`src/rtl/err_event_monitor_if.sv`:
```
// err_event_monitor_if: event inputs, clears, readback select and counter/flag outputs of the monitor
interface err_event_monitor_if #(
    parameter int N_CH  = 4,
    parameter int SEL_W = 2,
    parameter int CNT_W = 5
);
    logic [N_CH-1:0]       I_EV;
    logic [N_CH-1:0]       I_CLR;
    logic [SEL_W-1:0]      I_SEL;
    logic [N_CH*CNT_W-1:0] O_CNT;
    logic [CNT_W-1:0]      O_SEL_CNT;
    logic [N_CH-1:0]       O_ALARM;
    logic                  O_ANY_ALARM;
    logic [N_CH-1:0]       O_OVF;

    modport master (
        output I_EV, I_CLR, I_SEL,
        input  O_CNT, O_SEL_CNT, O_ALARM, O_ANY_ALARM, O_OVF
    );

    modport slave (
        input  I_EV, I_CLR, I_SEL,
        output O_CNT, O_SEL_CNT, O_ALARM, O_ANY_ALARM, O_OVF
    );
endinterface

```
`src/rtl/err_event_monitor.sv`:
```
// err_event_monitor: N-channel synchronised rising-edge counters with sticky alarm/overflow flags
module err_event_monitor #(
    parameter int N_CH        = 4,
    parameter int SEL_W       = 2,
    parameter int CNT_W       = 5,
    parameter int SAT         = 1,
    parameter int THR         = 16,
    parameter int SYNC_STAGES = 1
) (
    input logic CLK,
    input logic RST_n,
    err_event_monitor_if.slave bus
);
    localparam logic [CNT_W-1:0] MAX = '1;

    logic [N_CH-1:0]  sync_d [SYNC_STAGES];
    logic [N_CH-1:0]  sync_q [SYNC_STAGES];
    logic [N_CH-1:0]  prev_d, prev_q;
    logic [N_CH-1:0]  ev_edge;
    logic [N_CH-1:0]  alarm_d, alarm_q;
    logic [N_CH-1:0]  ovf_d, ovf_q;
    logic [CNT_W-1:0] cnt_d [N_CH];
    logic [CNT_W-1:0] cnt_q [N_CH];

    // synchroniser shift, edge detect and per-channel counter/flag update (clear wins over an edge)
    always_comb begin
        sync_d[0] = bus.I_EV;
        for (int s = 1; s < SYNC_STAGES; s++) sync_d[s] = sync_q[s-1];
        prev_d  = sync_q[SYNC_STAGES-1];
        ev_edge = sync_q[SYNC_STAGES-1] & ~prev_q;
        cnt_d   = cnt_q;
        alarm_d = alarm_q;
        ovf_d   = ovf_q;
        for (int i = 0; i < N_CH; i++) begin
            if (bus.I_CLR[i]) begin
                cnt_d[i]   = '0;
                alarm_d[i] = 1'b0;
                ovf_d[i]   = 1'b0;
            end else if (ev_edge[i]) begin
                cnt_d[i]   = (cnt_q[i] != MAX) ? cnt_q[i] + 1'b1 : ((SAT != 0) ? MAX : '0);
                ovf_d[i]   = ovf_q[i] | (cnt_q[i] == MAX);
                alarm_d[i] = alarm_q[i] | ((THR != 0) && (32'(cnt_d[i]) >= THR));
            end
        end
    end

    // state registers; reset clears everything immediately
    always_ff @(posedge CLK or negedge RST_n) begin
        if (!RST_n) begin
            sync_q  <= '{default: '0};
            prev_q  <= '0;
            cnt_q   <= '{default: '0};
            alarm_q <= '0;
            ovf_q   <= '0;
        end else begin
            sync_q  <= sync_d;
            prev_q  <= prev_d;
            cnt_q   <= cnt_d;
            alarm_q <= alarm_d;
            ovf_q   <= ovf_d;
        end
    end

    // packed counter bus, combinational readback mux (0 for unused selects) and flag outputs
    always_comb begin
        bus.O_SEL_CNT = '0;
        for (int i = 0; i < N_CH; i++) begin
            bus.O_CNT[i*CNT_W +: CNT_W] = cnt_q[i];
            if (32'(bus.I_SEL) == i) bus.O_SEL_CNT = cnt_q[i];
        end
        bus.O_ALARM     = alarm_q;
        bus.O_OVF       = ovf_q;
        bus.O_ANY_ALARM = |alarm_q;
    end
endmodule

```
`src/flat_wrapper.sv`:
```
// flat-port wrapper written by rule: the top's interface ports become plain ports
module err_event_monitor_flat 
#(
    parameter int N_CH        = 4,
    parameter int SEL_W       = 2,
    parameter int CNT_W       = 5,
    parameter int SAT         = 1,
    parameter int THR         = 16,
    parameter int SYNC_STAGES = 1
)
  (CLK, RST_n, bus_I_EV, bus_I_CLR, bus_I_SEL, bus_O_CNT, bus_O_SEL_CNT, bus_O_ALARM, bus_O_ANY_ALARM, bus_O_OVF);
  err_event_monitor_if #(.N_CH(N_CH), .SEL_W(SEL_W), .CNT_W(CNT_W)) bus_i ();
  input logic CLK;
  input logic RST_n;
  input wire logic [$bits(bus_i.I_EV)-1:0] bus_I_EV;
  input wire logic [$bits(bus_i.I_CLR)-1:0] bus_I_CLR;
  input wire logic [$bits(bus_i.I_SEL)-1:0] bus_I_SEL;
  output wire logic [$bits(bus_i.O_CNT)-1:0] bus_O_CNT;
  output wire logic [$bits(bus_i.O_SEL_CNT)-1:0] bus_O_SEL_CNT;
  output wire logic [$bits(bus_i.O_ALARM)-1:0] bus_O_ALARM;
  output wire logic [$bits(bus_i.O_ANY_ALARM)-1:0] bus_O_ANY_ALARM;
  output wire logic [$bits(bus_i.O_OVF)-1:0] bus_O_OVF;
  assign bus_i.I_EV = bus_I_EV;
  assign bus_i.I_CLR = bus_I_CLR;
  assign bus_i.I_SEL = bus_I_SEL;
  assign bus_O_CNT = bus_i.O_CNT;
  assign bus_O_SEL_CNT = bus_i.O_SEL_CNT;
  assign bus_O_ALARM = bus_i.O_ALARM;
  assign bus_O_ANY_ALARM = bus_i.O_ANY_ALARM;
  assign bus_O_OVF = bus_i.O_OVF;
  err_event_monitor #(.N_CH(N_CH), .SEL_W(SEL_W), .CNT_W(CNT_W), .SAT(SAT), .THR(THR), .SYNC_STAGES(SYNC_STAGES)) u_core (.CLK(CLK), .RST_n(RST_n), .bus(bus_i));
endmodule
```
`config.mk`:
```
export PLATFORM = asap7
export DESIGN_NAME = err_event_monitor_flat
export DESIGN_NICKNAME = d
export VERILOG_FILES = /design/src/rtl/err_event_monitor_if.sv /design/src/rtl/err_event_monitor.sv /design/src/flat_wrapper.sv
export SDC_FILE = /design/constraint.sdc
export NUM_CORES = 1
export LEC_CHECK = 0
export BUFFER_PORTS_ARGS = -buffer_cell BUFx4_ASAP7_75t_R
export CAP_MARGIN = 0
export CELL_PAD_IN_SITES_DETAIL_PLACEMENT = 1
export CELL_PAD_IN_SITES_GLOBAL_PLACEMENT = 1
export CORE_UTILIZATION = 48
export CORNER = BC
export CTS_CLUSTER_SIZE = 8
export DETAILED_ROUTE_END_ITERATION = 12
export PLACE_DENSITY = 0.83
export SETUP_SLACK_MARGIN = 10.0
export SLEW_MARGIN = 30
export SYNTH_ARGS = -nofsm -noshare
export SYNTH_HDL_FRONTEND = slang
export SYNTH_SLANG_ARGS = --single-unit
```
`constraint.sdc`:
```
# times in ps, capacitances in fF
create_clock -name CLK -period 240 [get_ports CLK]
set_input_delay 60 -clock CLK [delete_from_list [all_inputs] [get_ports CLK]]
set_output_delay 60 -clock CLK [all_outputs]
set_load 5 [all_outputs]
```
-- After elaboration in Yosys (flattened, before gate mapping)
Index checks and enable logic that the tools add are counted.
- register bits: 36
- input port bits: 12
- output and inout bits: 34
- eq/ne operators: 11
- mux-type cells: 32
- order comparisons: 4
- add/sub/neg operators: 4
- reductions and logical operators: 6
- bitwise gates (word level): 10
- operators by type and width (operator ; count):
    $mux 5 ; 16
    $add 5x1->5 const B ; 4
    $eq 5x5->1 const B ; 4
    $ge 5x5->1 const B ; 4
    $ne 5x5->1 const B ; 4
    $mux 1 ; 16
    $or 1x1->1 ; 8
    $reduce_bool 2->1 ; 4
    $and 4x4->4 ; 1
    $eq 2x2->1 const B ; 2
    $not 4->4 ; 1
    $reduce_or 4->1 ; 1
    $eq 2x1->1 const B ; 1
    $logic_not 2->1 ; 1

-- Longest topological paths before layout
Gate-level depths: netlist of run 1.
- word-level depth: 6
- depth in mapped cells: 4
- gate-level depth less buffers: 3

-- Worst setup path after synthesis of run 1
No wires, ideal clock.
- path type: input to output
- from: input bus_I_SEL[1]
- to: output bus_O_SEL_CNT[0]
- stages: 4
- path slack: 35.3 ps
- buffers on the path: 1
- required time: 180.0 ps
- arrival: 144.7 ps
- cell sequence: BUFx2 NAND2x1 OA211x2 AO21x1
- longest elaborated chain between the ends: 5
- RTL lines (item ; RTL line ; text):
    start, declared ; flat_wrapper.sv:17 ; input wire logic [$bits(bus_i.I_SEL)-1:0] bus_I_SEL;
    $logic_not 2->1 ; err_event_monitor.sv:69 ; if (32'(bus.I_SEL) == i) bus.O_SEL_CNT = cnt_q[i];
    $mux 5 (3 in a row) ; err_event_monitor.sv:69 ;
    $mux 5 * ; err_event_monitor.sv:69 ;
    end, declared ; flat_wrapper.sv:19 ; output wire logic [$bits(bus_i.O_SEL_CNT)-1:0] bus_O_SEL_CNT;
Every way passes the cells marked *; elsewhere a longest branch is shown, timed or not.

-- Final worst setup path of run 1
- from: register u_core.cnt_q, in the netlist u_core.bus.O_CNT[18]
- to: output bus_O_SEL_CNT[3]
- longest elaborated chain between the ends: 1
- RTL lines (item ; RTL line ; text):
    start, declared ; err_event_monitor.sv:23 ; logic [CNT_W-1:0] cnt_q [N_CH];
    start signal, assigned ; err_event_monitor.sv:58 ; cnt_q <= cnt_d;
    $mux 5 ; err_event_monitor.sv:69 ;
Every way passes these cells.

==> flow_summary.yaml, run 1 <==
outcome:
  status: "finished clean"
grt:
  grt_overflow: 0
  track_usage_pct: 8.26
  grt_pass1_wl_um: 1070
  grt_max_degree: 37
  grt_pass1_vias: 2239
clock_tree:
  cts_buffer_depth: 2
  holdBufCountCts: 0
  numCtsBuffers: 5
  clkTransAtPathRegs_ps: 27
  htree_levels: 2
  clockRootBuffer: "BUFx2"
  clock_latency_ps: 39
  cts_tree: "built"
  clkSinkCount: 36
setup_path:
  slowest_delay_ps: 55
  start_kind: "register"
  cpLargestDelayFamily: "flip-flops"
  crit_chain: "INVx1, AO21x1, AO21x1, BUFx4"
  slowest_stage: "DFFASRHQNx1"
  cp_common_cell: "AO21x1"
  end_kind: "output port"
  critical_path_depth: 4
  critPathMaxFanout: 5
  worstPathRequired_ps: 180
  r2r_cells: 4
  worstPathBufferInverterCount: 2
  cp.arrival_ps: 165
  path_class: "register to output port"
timing:
  fin_crit_sh_pct: 93.9
  clock.fmax_ghz: 4.44
  fin_ws_ps: 14.5
  fin_setup_tns_ps: 0
  drv_slew: 0
  finalHoldViolCount: 0
  slew_headroom_pct: 77.4
  holdWs_ps: 20.8
  fin_crit_ps: 225
  worst_slew_pin_slew_ps: 72.4
  finClkSkew_ps: 3.19
  finalSetupViolations: 0
  rsz0062_at_grt: "no"
routing:
  wl_m4_um: 48
  avgViaCountPerCell: 6.55
  vias: 2352
  post_drt_wl_per_cell_um: 1.81
  drtIter0Drc: 16
  postRouteAntennaNets: 0
  routed_wl_um: 649
  m3_wirelength_um: 329
  drt-m2-wl_um: 243
  top_layer: "M5"
  drt-pass1-iter-count: 3
  drc: 0
pwr:
  peakVddDrop_uv: 3120
  p_leak_nw: 19.6
  p_total_mw: 0.355
  power.density_nw_per_um2: 8920
final_layout:
  diodes: 0
  nNetsFinal: 312
  fin_util_pct: 63.6
  fill_cells: 470
  area_growth_pct: 27.9
  drive_gt1_share_pct: 32.6
die:
  initial_core_util_pct: 49.7
  dieArea_um2: 101
  ios: 46
  dieHeight_um: 10.1
  fp.dieW_um: 10.1
  core_area_um2: 62.6
  rows: 29
yosys:
  avgSynthCellArea_um2: 0.150
  synth-seq-area-share_pct: 43.9
  yosys.area_share.simple_pct: 22.3
  synth_compound_area_share_pct: 22.2
  ys_ff_latch: 36
  synth_fa_ha_area_share_pct: 0
  yosysMostFrequentCell: "DFFASRHQNx1"
  async_flop_share_pct: 100
  syn_area_um2: 31.1
  synth_flop_cell: "DFFASRHQNx1"
  yosys.area_share.xor_xnor_pct: 0
  postSynthCellCount: 207
  synth_common_cells: "DFFASRHQNx1 (36), INVx1 (33), AOI211x1 (17)"
  ys_types: 27
  synth_top_area_cell: "DFFASRHQNx1"
  synth_comb_area_leader: "simple AND/OR/NAND/NOR gates"
  synth_top_area_share_pct: 43.9
  yosys_warnings: 1
  netlist_top_cells_area: "DFFASRHQNx1 (44%), AOI211x1 (9.6%), INVx1 (4.6%), BUFx6f (3.7%), OR4x1 (3.6%)"
run:
  max_cap_violations: 0
place:
  detailed_place_hpwl_um: 488
  place_ws_ps: 18.8
  globalplace.congestion: 0.574
  numPortBuffers: 45
worst_hold_path:
  hold_depth: 1
  hold_class: "input pin to register"
power breakdown:
part | switching (mW) | internal (mW) | leakage (nW)
Combinational | 0.0447 | 0.0258 | 15.3
Sequential | 0.00668 | 0.143 | 3.77
Clock | 0.0825 | 0.0524 | 0.500
registers in the layout, summed over array words and instances, names as in the netlist:
register and count:
u_core.bus.O_OVF 4, u_core.bus.O_CNT 20, u_core.bus.O_ALARM 4, u_core.prev_d 4, u_core.prev_q 4
worst paths after layout:
| check | startpoint | endpoint | slack [ps] |
|---|---|---|---|
| max in group asynchronous | RST_n | u_core.bus.O_CNT[2] | 190 |
| max reg2reg | u_core.bus.O_CNT[17] | u_core.bus.O_OVF[3] | 82 |
| min in group asynchronous | RST_n | u_core.prev_d[1] | 27 |
| min | bus_I_EV[1] | u_core.prev_d[1] | 21 |
| max | u_core.bus.O_CNT[18] | bus_O_SEL_CNT[3] | 15 |
| min reg2reg | u_core.bus.O_OVF[0] | u_core.bus.O_OVF[0] | 40 |
placed cells by master, fill, tap and decap left out, types with 3 or more instances in the layout:
master	instances
AND2x2	3
AND3x1	4
AND4x1	8
AND5x1	4
AO21x1	10
AO31x2	3
AOI211x1	17
AOI21x1	8
AOI221x1	3
BUFx2	5
BUFx3	23
BUFx4	45
DFFASRHQNx1	36
INVx1	33
INVx2	5
NAND2x1	9
NOR2x1	8
NOR3x1	4
OA211x2	5
OR2x2	3
OR3x1	4
OR4x1	11
OR5x1	8
TIEHIx1	36
cells by family after synthesis:
kind of cell,after synthesis
and+or+nand+nor,68
buffers and inverters,55
AOI/OAI and AO/OA,47
DFF,36
other,1
layer usage:
metal / up-vias / track usage, %
M6: 0 / 0
M4: 30 / 2.69
M3: 117 / 16.5
M2: 1322 / 18.2
M5: 0 / 3.02
M7: - / 0
M1: 883 / -
repair_timing:
action,in CTS,in global routing
gates resized for setup,0,0
setup buffers,4,7
endpoints found under the setup margin,3,3
per-stage QoR:
stage | std cells | area [um2]
after detailed placement | 340 | 38.1
after CTS | 352 | 39.2
after global placement | 340 | 38.1
final | 359 | 39.8
after global routing | 359 | 39.8
after floorplan | 242 | 32.6
area by class of cell:
class	count	area (um2)	area share (%)
multi-input combinational	115	13.8	34.7
sequential	36	13.6	34.3
clock buffer	6	0.539	1.36
tap	58	1.69	4.25
tie	36	1.57	3.96
timing repair buffer	68	6.60	16.6
inverter	38	1.74	4.36
clock inverter	2	0.175	0.440
Power figures use the tool's default switching activity.
==> run 2, diff against run 1 <==
- REMOVE_ABC_BUFFERS: not set -> 1
==> flow_summary.yaml, run 2 (same netlist as run 1, synthesis figures left out) <==
routing:
  drtIter0Drc: 24
  wl_m4_um: 46
  postRouteAntennaNets: 0
  routed_wl_um: 636
  vias: 2264
  drc: 0
  post_drt_wl_per_cell_um: 1.78
  m3_wirelength_um: 327
  drt-pass1-iter-count: 3
  avgViaCountPerCell: 6.34
  drt-m2-wl_um: 236
timing:
  rsz0062_at_grt: "yes"
  fin_crit_sh_pct: 93.8
  finalHoldViolCount: 0
  fin_setup_tns_ps: 0
  slew_headroom_pct: 77.9
  worst_slew_pin_slew_ps: 70.9
  clock.fmax_ghz: 4.44
  finalSetupViolations: 0
  drv_slew: 0
  finClkSkew_ps: 2.97
  fin_crit_ps: 225
final_layout:
  nNetsFinal: 311
  final_cells: 357
  area_growth_pct: 27.5
  final_common_cell: "BUFx4"
  diodes: 0
  final_cell_mix: "BUFx4 (45), DFFASRHQNx1 (36), TIEHIx1 (36)"
  largest_reg_flops: 20
  drive_gt1_share_pct: 32.1
clock_tree:
  clockRootBuffer: "BUFx2"
  holdBufCountCts: 0
  clkTransAtPathRegs_ps: 24
  clkSinkCount: 36
  htree_levels: 2
  clock_latency_ps: 38
  cts_tree: "built"
  cts_resized: 0
  post-cts-setup-buffer-count: 5
  cts_buffer_depth: 2
  numCtsBuffers: 5
die:
  rows: 29
  initial_core_util_pct: 49.7
  ios: 46
  core_area_um2: 62.6
  fp.dieW_um: 10.1
  dieHeight_um: 10.1
  dieArea_um2: 101
setup_path:
  crit_chain: "INVx1, AO21x1, AO21x1, BUFx4"
  path_class: "register to output port"
  end_kind: "output port"
  slowest_delay_ps: 55
  cp_common_cell: "AO21x1"
  r2r_end: "u_core.bus.O_OVF[2]"
  timing.rr.start: "u_core.bus.O_CNT[12]"
  r2r_slack_ps: 84
  critPathMaxFanout: 5
  start_kind: "register"
  slowest_stage: "DFFASRHQNx1"
  worstPathRequired_ps: 180
  cp.arrival_ps: 165
  r2r_cells: 4
pwr:
  peakVddDrop_uv: 2140
  power.density_nw_per_um2: 8900
  p_leak_nw: 19.4
place:
  dpl.cell_count: 338
  globalplace.congestion: 0.575
  numPortBuffers: 45
  detailed_place_hpwl_um: 477
grt:
  track_usage_pct: 7.98
  grt_max_degree: 37
  grt_pass1_wl_um: 1030
  grt_overflow: 0
  grt_pass1_vias: 2169
run:
  max_cap_violations: 0
worst_hold_path:
  hold_start: "bus_I_EV[2]"
  hold_depth: 1
  hold_class: "input pin to register"
  whs_endpoint: "u_core.prev_d[2]"
outcome:
  status: "finished clean"
-- run 2: worst max path at each step --
stage	startpoint	to	slack, ps	cells past startpoint
floorplan	u_core.bus.O_CNT[15]	bus_O_SEL_CNT[0]	43	3
global placement	bus_I_SEL[1]	bus_O_SEL_CNT[3]	19	5
detailed placement	bus_I_SEL[1]	bus_O_SEL_CNT[3]	18	5
CTS	u_core.bus.O_CNT[3]	bus_O_SEL_CNT[3]	10	4
global route	u_core.bus.O_CNT[8]	bus_O_SEL_CNT[3]	7	4
finish	u_core.bus.O_CNT[18]	bus_O_SEL_CNT[3]	15	4
-- run 2: final cells by class --
cell class                 count  area (um2)
tap                           58        1.69
inverter                      38        1.74
multi-input combinational    115        13.8
clock buffer                   7       0.671
tie                           36        1.57
sequential                    36        13.6
fill                         467        22.9
timing repair buffer          67        6.52
-- run 2: report_power, final --
| group | internal [mW] | switching, mW |
|---|---|---|
| clock network | 0.0615 | 0.0715 |
| registers | 0.143 | 0.00664 |
| logic | 0.0258 | 0.0446 |
-- run 2: routing by layer --
layer	global-route usage, %	vias up	part of all wire [%]
M1	-	880	-
M2	17.7	1226	37
M3	16.2	125	51
M4	2.37	33	7.2
M5	2.64	0	3.9
M6	0	0	0
M7	0	-	0
-- run 2: stage by stage --
stage	utilization, %	cell area, um2	hold WS (ps)	worst slack [ps]	total power, mW
floorplan	-	30.8	37.8	43.2	0.192
global placement	60.6	37.9	39.5	19.0	0.224
detailed placement	60.6	37.9	39.8	18.2	0.224
CTS	62.4	39.0	22.4	10.5	0.356
global route	63.4	39.7	19.8	7.45	0.366
finish	63.4	39.7	23.2	14.8	0.353
-- run 2: critical path: cells and delay by family (launching register included) --
family	cells	cell delay (ps)
AOI/OAI and AO/OA	2	34
buffers and inverters	2	37
DFF	1	55
==> run 3, diff against run 2 <==
- CORE_UTILIZATION: 48 -> 50
- CTS_BUF_LIST: not set -> BUFx8_ASAP7_75t_R
- PLACE_DENSITY: 0.83 -> 0.86
==> flow_summary.yaml, run 3 (same netlist as run 1, synthesis figures left out) <==
final_layout:
  nNetsFinal: 305
  drive_gt1_share_pct: 30.3
  diodes: 0
  area_growth_pct: 27.1
  multi_input_area_um2: 13.8
  largest_reg_flops: 20
  final_common_cell: "BUFx4"
  final_cell_mix: "BUFx4 (45), DFFASRHQNx1 (36), TIEHIx1 (36)"
  seq_area_um2: 13.6
  fill_cells: 450
setup_path:
  cp.arrival_ps: 165
  critPathMaxFanout: 6
  slowest_delay_ps: 57
  end_kind: "output port"
  slowest_stage: "DFFASRHQNx1"
  worstPathRequired_ps: 180
  startpoint: "u_core.bus.O_CNT[13]"
  timing.rr.start: "u_core.bus.O_CNT[7]"
  worstPathBufferInverterCount: 1
  crit_chain: "NAND2x1, OA211x2, AO21x1, BUFx4"
  start_kind: "register"
  cpLargestDelayFamily: "flip-flops"
  path_class: "register to output port"
timing:
  clock.fmax_ghz: 4.44
  finalHoldViolCount: 0
  drv_slew: 0
  fin_setup_tns_ps: 0
  worst_slew_pin_slew_ps: 73.9
  rsz0062_at_grt: "no"
  fin_ws_ps: 15.0
  finalSetupViolations: 0
  slew_headroom_pct: 76.9
  fin_crit_sh_pct: 93.8
  fin_crit_ps: 225
  finClkSkew_ps: 0.793
routing:
  drtIter0Drc: 56
  drc: 0
  postRouteAntennaNets: 0
  m3_wirelength_um: 361
  wl_m4_um: 44
  vias: 2305
  avgViaCountPerCell: 6.59
  post_drt_wl_per_cell_um: 1.93
  routed_wl_um: 675
  drt-pass1-iter-count: 3
  top_layer: "M5"
  drt-m2-wl_um: 248
die:
  dieArea_um2: 97.8
  fp.dieW_um: 9.89
  core_area_um2: 59.2
  rows: 28
  dieHeight_um: 9.89
  ios: 46
  initial_core_util_pct: 52.6
clock_tree:
  cts_buffer_depth: 2
  numCtsBuffers: 5
  clock_latency_ps: 35
  htree_levels: 2
  clkTransAtPathRegs_ps: 11
  holdBufCountCts: 0
  clockRootBuffer: "BUFx8"
  clkSinkCount: 36
  cts_tree: "built"
outcome:
  status: "finished clean"
pwr:
  clock_power_share_pct: 46.4
  power.density_nw_per_um2: 10500
  intPower_mw: 0.285
  combPwrFrac_pct: 17.2
  seq_power_share_pct: 36.4
  switching_share_pct: 31.3
  p_leak_nw: 18.9
  peakVddDrop_uv: 4460
  switching_power_mw: 0.130
worst_hold_path:
  hold_class: "input pin to register"
  hold_start: "bus_I_EV[0]"
run:
  max_cap_violations: 0
place:
  detailed_place_hpwl_um: 499
  globalplace.congestion: 0.576
  numPortBuffers: 45
  place_ws_ps: 16.7
grt:
  grt_overflow: 0
  grt_pass1_wl_um: 1110
  grt_pass1_vias: 2271
  track_usage_pct: 8.73
  grt_max_degree: 37
[run 3: changes by cell type in the layout (fill, tap and decap cells not counted)]
| cell | change |
|---|---|
| BUFx12 | -1 |
| BUFx2 | -6 |
| BUFx3 | -6 |
| INVx1 | +2 |
| BUFx8 | +6 |
[run 3: power groups by stage]
stage / clock (mW) / combinational [mW] / sequential (mW)
2_1_floorplan: 0 / 0.0331 / 0.158
3_3_place_gp: 0 / 0.0691 / 0.154
6_report: 0.193 / 0.0713 / 0.151
3_5_place_dp: 0 / 0.0699 / 0.154
5_1_grt: 0.199 / 0.0748 / 0.151
4_1_cts: 0.193 / 0.0711 / 0.151
[run 3: metrics by stage]
stage	area, um2	utilization [%]	hold WS (ps)	power [mW]	cells
after CTS	39.3	66.4	28.0	0.415	347
after floorplan	30.8	-	37.8	0.192	225
final	39.5	66.8	28.1	0.415	350
after global placement	37.9	64.0	39.5	0.223	336
after detailed placement	37.9	64.0	39.6	0.224	336
after global routing	39.5	66.8	26.9	0.425	350
[run 3: layout make-up]
cell class | instances | area share [%]
clock buffers | 6 | 2.65
repair buffers | 61 | 15.2
flip-flops and latches | 36 | 34.5
inverters | 38 | 4.39
well taps | 56 | 4.13
clock inverters | 2 | 0.221
multi-input cells | 115 | 35.0
tie cells | 36 | 3.98
[run 3: worst paths after layout]
| check | end | slack [ps] | cells past startpoint |
|---|---|---|---|
| max | bus_O_SEL_CNT[3] | 15 | 4 |
| min | u_core.prev_d[0] | 28 | 1 |
| max reg2reg | u_core.bus.O_OVF[1] | 82 | 4 |
| min reg2reg | u_core.bus.O_OVF[0] | 40 | 1 |
| max in group asynchronous | u_core.bus.O_CNT[3] | 186 | 1 |
| min in group asynchronous | u_core.bus.O_CNT[7] | 34 | 1 |
[run 3: metal layers]
metal | global-route usage, % | vias to the layer above
M1 | - | 869
M2 | 19.1 | 1296
M3 | 18.7 | 110
M4 | 2.36 | 30
M5 | 2.20 | 0
M6 | 0 | 0
M7 | 0 | -
[run 3: what timing repair did]
item                                    in CTS  in global routing
setup buffers                                3                  3
endpoints found under the setup margin       2                  1
resized for setup                            0                  0
